### src/rtl/mips_pkg.sv
// Shared definitions for the single-cycle MIPS core: next-PC select encodings
// and default fetch-space geometry.
package mips_pkg;

  typedef enum logic [1:0] {
    NPC_SEQ = 2'b00,
    NPC_BR  = 2'b01,
    NPC_J   = 2'b10,
    NPC_JR  = 2'b11
  } npc_sel_e;

  localparam logic [31:0] PC_RESET_DEFAULT = 32'h0000_3000;
  localparam int unsigned IMEM_AW_DEFAULT  = 11;

endpackage

### src/rtl/npc.sv
// Combinational next-PC calculator: sequential, PC-relative branch,
// pseudo-direct jump and register jump.
module npc
  import mips_pkg::*;
(
  input  logic [31:0] pc,
  input  logic [1:0]  npc_sel,
  input  logic        branch_taken,
  input  logic [15:0] imm16,
  input  logic [25:0] target26,
  input  logic [31:0] jr_addr,
  output logic [31:0] npc,
  output logic [31:0] pc_plus4
);

  logic [31:0] w_br_off;
  logic [31:0] w_br_tgt;
  logic [31:0] w_j_tgt;

  assign pc_plus4 = pc + 32'd4;
  // Branch offset counts words relative to the delay-slot-free PC+4.
  assign w_br_off = {{14{imm16[15]}}, imm16, 2'b00};
  assign w_br_tgt = pc_plus4 + w_br_off;
  assign w_j_tgt  = {pc_plus4[31:28], target26, 2'b00};

  always_comb begin
    npc = pc_plus4;
    unique case (npc_sel_e'(npc_sel))
      NPC_SEQ: npc = pc_plus4;
      NPC_BR:  npc = branch_taken ? w_br_tgt : pc_plus4;
      NPC_J:   npc = w_j_tgt;
      NPC_JR:  npc = jr_addr;
    endcase
  end

endmodule

### src/rtl/ifu.sv
// Instruction fetch unit: PC and fetch-count registers, next-PC selection,
// word-address translation into instruction memory and fetch-address check.
module ifu
  import mips_pkg::*;
#(
  parameter logic [31:0] PC_RESET = PC_RESET_DEFAULT,
  parameter int unsigned IMEM_AW  = IMEM_AW_DEFAULT
) (
  input  logic               clk,
  input  logic               reset,
  input  logic               stall,
  input  logic [1:0]         npc_sel,
  input  logic               branch_taken,
  input  logic [15:0]        imm16,
  input  logic [25:0]        target26,
  input  logic [31:0]        jr_addr,
  output logic [31:0]        pc,
  output logic [31:0]        pc_plus4,
  output logic [IMEM_AW-1:0] imem_addr,
  output logic               addr_err,
  output logic [31:0]        instr_cnt
);

  // One past the last byte of the fetch window; 33 bits so it cannot wrap.
  localparam logic [32:0] PcLimit = {1'b0, PC_RESET} + (33'd4 << IMEM_AW);

  logic [31:0] r_pc;
  logic [31:0] r_cnt;
  logic [31:0] w_pc_d;
  logic [31:0] w_cnt_d;
  logic [31:0] w_npc;
  logic [31:0] w_off;
  logic        unused_off;

  npc u_npc (
    .pc           (r_pc),
    .npc_sel      (npc_sel),
    .branch_taken (branch_taken),
    .imm16        (imm16),
    .target26     (target26),
    .jr_addr      (jr_addr),
    .npc          (w_npc),
    .pc_plus4     (pc_plus4)
  );

  always_comb begin
    w_pc_d  = w_npc;
    w_cnt_d = r_cnt + 32'd1;
    if (reset) begin
      w_pc_d  = PC_RESET;
      w_cnt_d = 32'd0;
    end else if (stall) begin
      w_pc_d  = r_pc;
      w_cnt_d = r_cnt;
    end
  end

  always_ff @(posedge clk) begin
    r_pc  <= w_pc_d;
    r_cnt <= w_cnt_d;
  end

  assign w_off      = r_pc - PC_RESET;
  assign imem_addr  = w_off[IMEM_AW+1:2];
  assign unused_off = ^{w_off[31:IMEM_AW+2], w_off[1:0]};

  // Only flags the fault; recovery is the controller's job.
  assign addr_err = (r_pc[1:0] != 2'b00) || (r_pc < PC_RESET) || ({1'b0, r_pc} >= PcLimit);

  assign pc        = r_pc;
  assign instr_cnt = r_cnt;

endmodule

### config.mk
export PLATFORM = ihp-sg13g2
export DESIGN_NAME = ifu
export DESIGN_NICKNAME = d
export VERILOG_FILES = /design/src/rtl/mips_pkg.sv /design/src/rtl/npc.sv /design/src/rtl/ifu.sv
export SDC_FILE = /design/constraint.sdc
export NUM_CORES = 1
export LEC_CHECK = 0
export ABC_CLOCK_PERIOD_IN_PS = 2550
export BUFFER_PORTS_ARGS = -buffer_cell sg13g2_buf_2
export CAP_MARGIN = 15
export CORE_UTILIZATION = 38
export DETAILED_ROUTE_END_ITERATION = 16
export SYNTH_ARGS = -nofsm -noshare
export SYNTH_HDL_FRONTEND = slang
export SYNTH_SLANG_ARGS = --single-unit
### constraint.sdc
create_clock -name clk -period 2.55 [get_ports clk]
set_input_delay 0.255 -clock clk [delete_from_list [all_inputs] [get_ports clk]]
set_output_delay 0.255 -clock clk [all_outputs]
set_load 0.05 [all_outputs]
==> metrics.cfg <==
[placement]
detailed_place.area_um2 = 13500
io_buffers = 187
preCtsSetupSlack_ps = -116
place.detailed.hpwl_um = 25400
gp_congestion = 0.554

[cells_and_area]
fin_util = 0.504
register_area_um2 = 3150
design_area_um2 = 14700
drive_gt1_frac = 0.207
layout_commonest_cell = buf_2
multi_input_area_um2 = 7140
final_cell_mix = 193 x buf_2, 123 x buf_1, 99 x nor2_1, 77 x nand2_1
area_delta_synth_final_pct = 31.0
nFillCells = 1830
antennaDiodeCount = 0
nNetsFinal = 1274

[power_and_ir_drop]
leakage_nw = 967
clock_power_share = 0.390
power_density_nw_per_um2 = 244
p_total_w = 0.00358
comb_power_share = 0.210
p_sw_frac = 0.252
ir_drop_mv = 12.3
p_seq_frac = 0.400
p_int_w = 0.00268
p_switching_w = 0.000900

[setup_path]
start_kind = register
reg2reg_to = pc[30]
cp.arrival_ps = 2720
crit_fanout = 4
critPathCaptureType = register
crit_type = register to register
crit-reg2reg-launch = pc[4]
r2r_cells = 15
required_ps = 2700
r2r_setup_slack_ps = -20

[floorplan]
dieWidth_um = 207
start_util = 0.385
die_y_um = 207
row_count = 45
pin_count = 188
die-area_um2 = 42800
core-area_um2 = 29100
taps = 0

[detailed_routing]
drcViolationCount = 0
drtIter0Drc = 405
via_count = 6964
wire_per_inst_um = 25.5
avgViaCountPerCell = 5.77
postRouteAntennaNets = 0
drt_first_pass_iters = 5
wirelength_um = 30700

[global_routing]
grt_pass1_wl_um = 46400
grt_pass1_vias = 6895
overflow = 0
antenna_found_initial = 0
grt_max_degree = 17
grt_util_all_layers = 0.0945

[synthesis]
syn_avg_cell_area_um2 = 12.7
synth_top_area_share = 0.280
yosysUniqueCellTypes = 35
synthesis.area_um2 = 11200
synth.area.top_cells = dfrbpq_1 28%, xnor2_1 9.1%, nor2_1 6.5%
ys_seq_area_frac = 0.280
yosysTopAreaCell = dfrbpq_1
synth.ff_latch_count = 64
yosysWarnings = 1
syn_inst = 883

[sta]
fin_crit_ps = 2570
drv_slew = 0
hold_viol = 0
drv_fanout = 1
rsz0062_at_grt = true
setup-tns-final_ps = -19.8
slew_headroom = 0.843
skew_ps = 10.5
max_clock_freq_ghz = 0.389
finalSetupViolations = 1
period_share = 1.01
setup_slack_ps = -19.8
worstMarginPinSlew_ps = 393

[worst_hold_path]
hold_path_depth = 3
min_path_type = input pin to register
hold_end = pc[0]
worstHoldStart = jr_addr[0]

[clock_network]
clkTransAtPathRegs_ps = 30
htree_num_levels = 4
cts_buffers = 17
cts.sinks = 64
ctsHoldBuffers = 0
cts_tree = done
root_buffer = buf_8
cts_buffer_depth = 2
insertion_delay_ps = 300

[job]
max_cap_violations = 0

[outcome]
outcome = complete, but fails checks
violations = fanout limit, setup timing

Yosys cell counts:
library cell,number
nor2_2,1
and4_1,7
buf_4,2
nor2b_1,5
nor2_1,100
nand2_1,77
dfrbpq_1,64
or2_1,12
nor2b_2,1
buf_8,3
o21ai_1,70
xnor2_1,70
and3_1,7
mux2_1,32
nor4_1,10
nor3_2,1
nand3b_1,3
buf_2,5
a221oi_1,25
nand2b_1,15
buf_1,78
a22oi_1,21
nand4_1,20
nor4_2,2
a21o_1,13
or4_1,4
nor3_1,26
tiehi,1
nand3_1,39
inv_1,54
xor2_1,28
a21oi_1,58
nand2_2,1
and2_1,23
or3_1,5
cell families (layout without fill, tap and decap cells):
| family | after synthesis | count (layout) | synth area share |
|---|---|---|---|
| simple gates | 359 | 359 | 0.280 |
| other cells | 1 | 64 | 0.000647 |
| compound gates | 187 | 187 | 0.171 |
| flops | 64 | 64 | 0.280 |
| xor+xnor | 98 | 98 | 0.127 |
| mux | 32 | 32 | 0.0518 |
| buf+inv | 142 | 402 | 0.0897 |
state kept, by name (all words and copies together) (netlist names):
register / count
instr_cnt: 32
pc: 32
worst max-delay path by stage:
| stage | to | start | slack, ps |
|---|---|---|---|
| detailed placement | pc[30] | pc[4] | -120 |
| finish | pc[30] | pc[4] | -20 |
| floorplan | pc[31] | pc[4] | -290 |
| global route | pc[30] | pc[2] | -190 |
| CTS | pc[30] | pc[3] | -10 |
| global placement | pc[30] | pc[4] | -60 |
critical path, cell delays in order (launching register included):
cell and delay [ps]:
dfrbpq_2 190, nand4_1 160, buf_8 120, nor4_2 220
and4_2 260, xnor2_1 90, a221oi_1 220, or4_1 160
nand4_1 170, a221oi_1 130, buf_2 120, o21ai_1 120
o21ai_1 160, a21o_1 140, o21ai_1 50, a221oi_1 130
metal layers:
layer,GRT usage,part of all wire,up-vias,wire length (µm)
Metal1,-,-,3627,-
Metal3,0.153,0.44,198,13500
Metal4,0.000624,0.039,0,1180
Metal2,0.233,0.52,3139,16100
Metal5,0,0,-,0
power by group through the flow:
stage | Sequential [W] | Combinational (W) | Clock [W]
2_1_floorplan | 0.00149 | 0.000457 | 0
3_3_place_gp | 0.00144 | 0.000717 | 0
3_5_place_dp | 0.00144 | 0.000720 | 0
4_1_cts | 0.00143 | 0.000727 | 0.00142
5_1_grt | 0.00144 | 0.000818 | 0.00146
6_report | 0.00143 | 0.000752 | 0.00139
metrics by stage:
step / cells / hold slack (ps)
CTS: 1181 / 137
global route: 1206 / 127
finish: 1206 / 155
floorplan: 946 / 373
detailed placement: 1145 / 319
global placement: 1145 / 320
final cells by class:
type | instances | area share
clock buffers | 31 | 0.0579
inverters | 54 | 0.0200
multi-input cells | 676 | 0.486
flip-flops and latches | 64 | 0.214
tie cells | 64 | 0.0316
repair buffers | 317 | 0.190
timing repair:
item,CTS,global route
setup buffers,5,25
resized for setup,2,30
pin swaps,5,26
setup endpoints to repair,5,22
(Power assumes the default switching activity.)
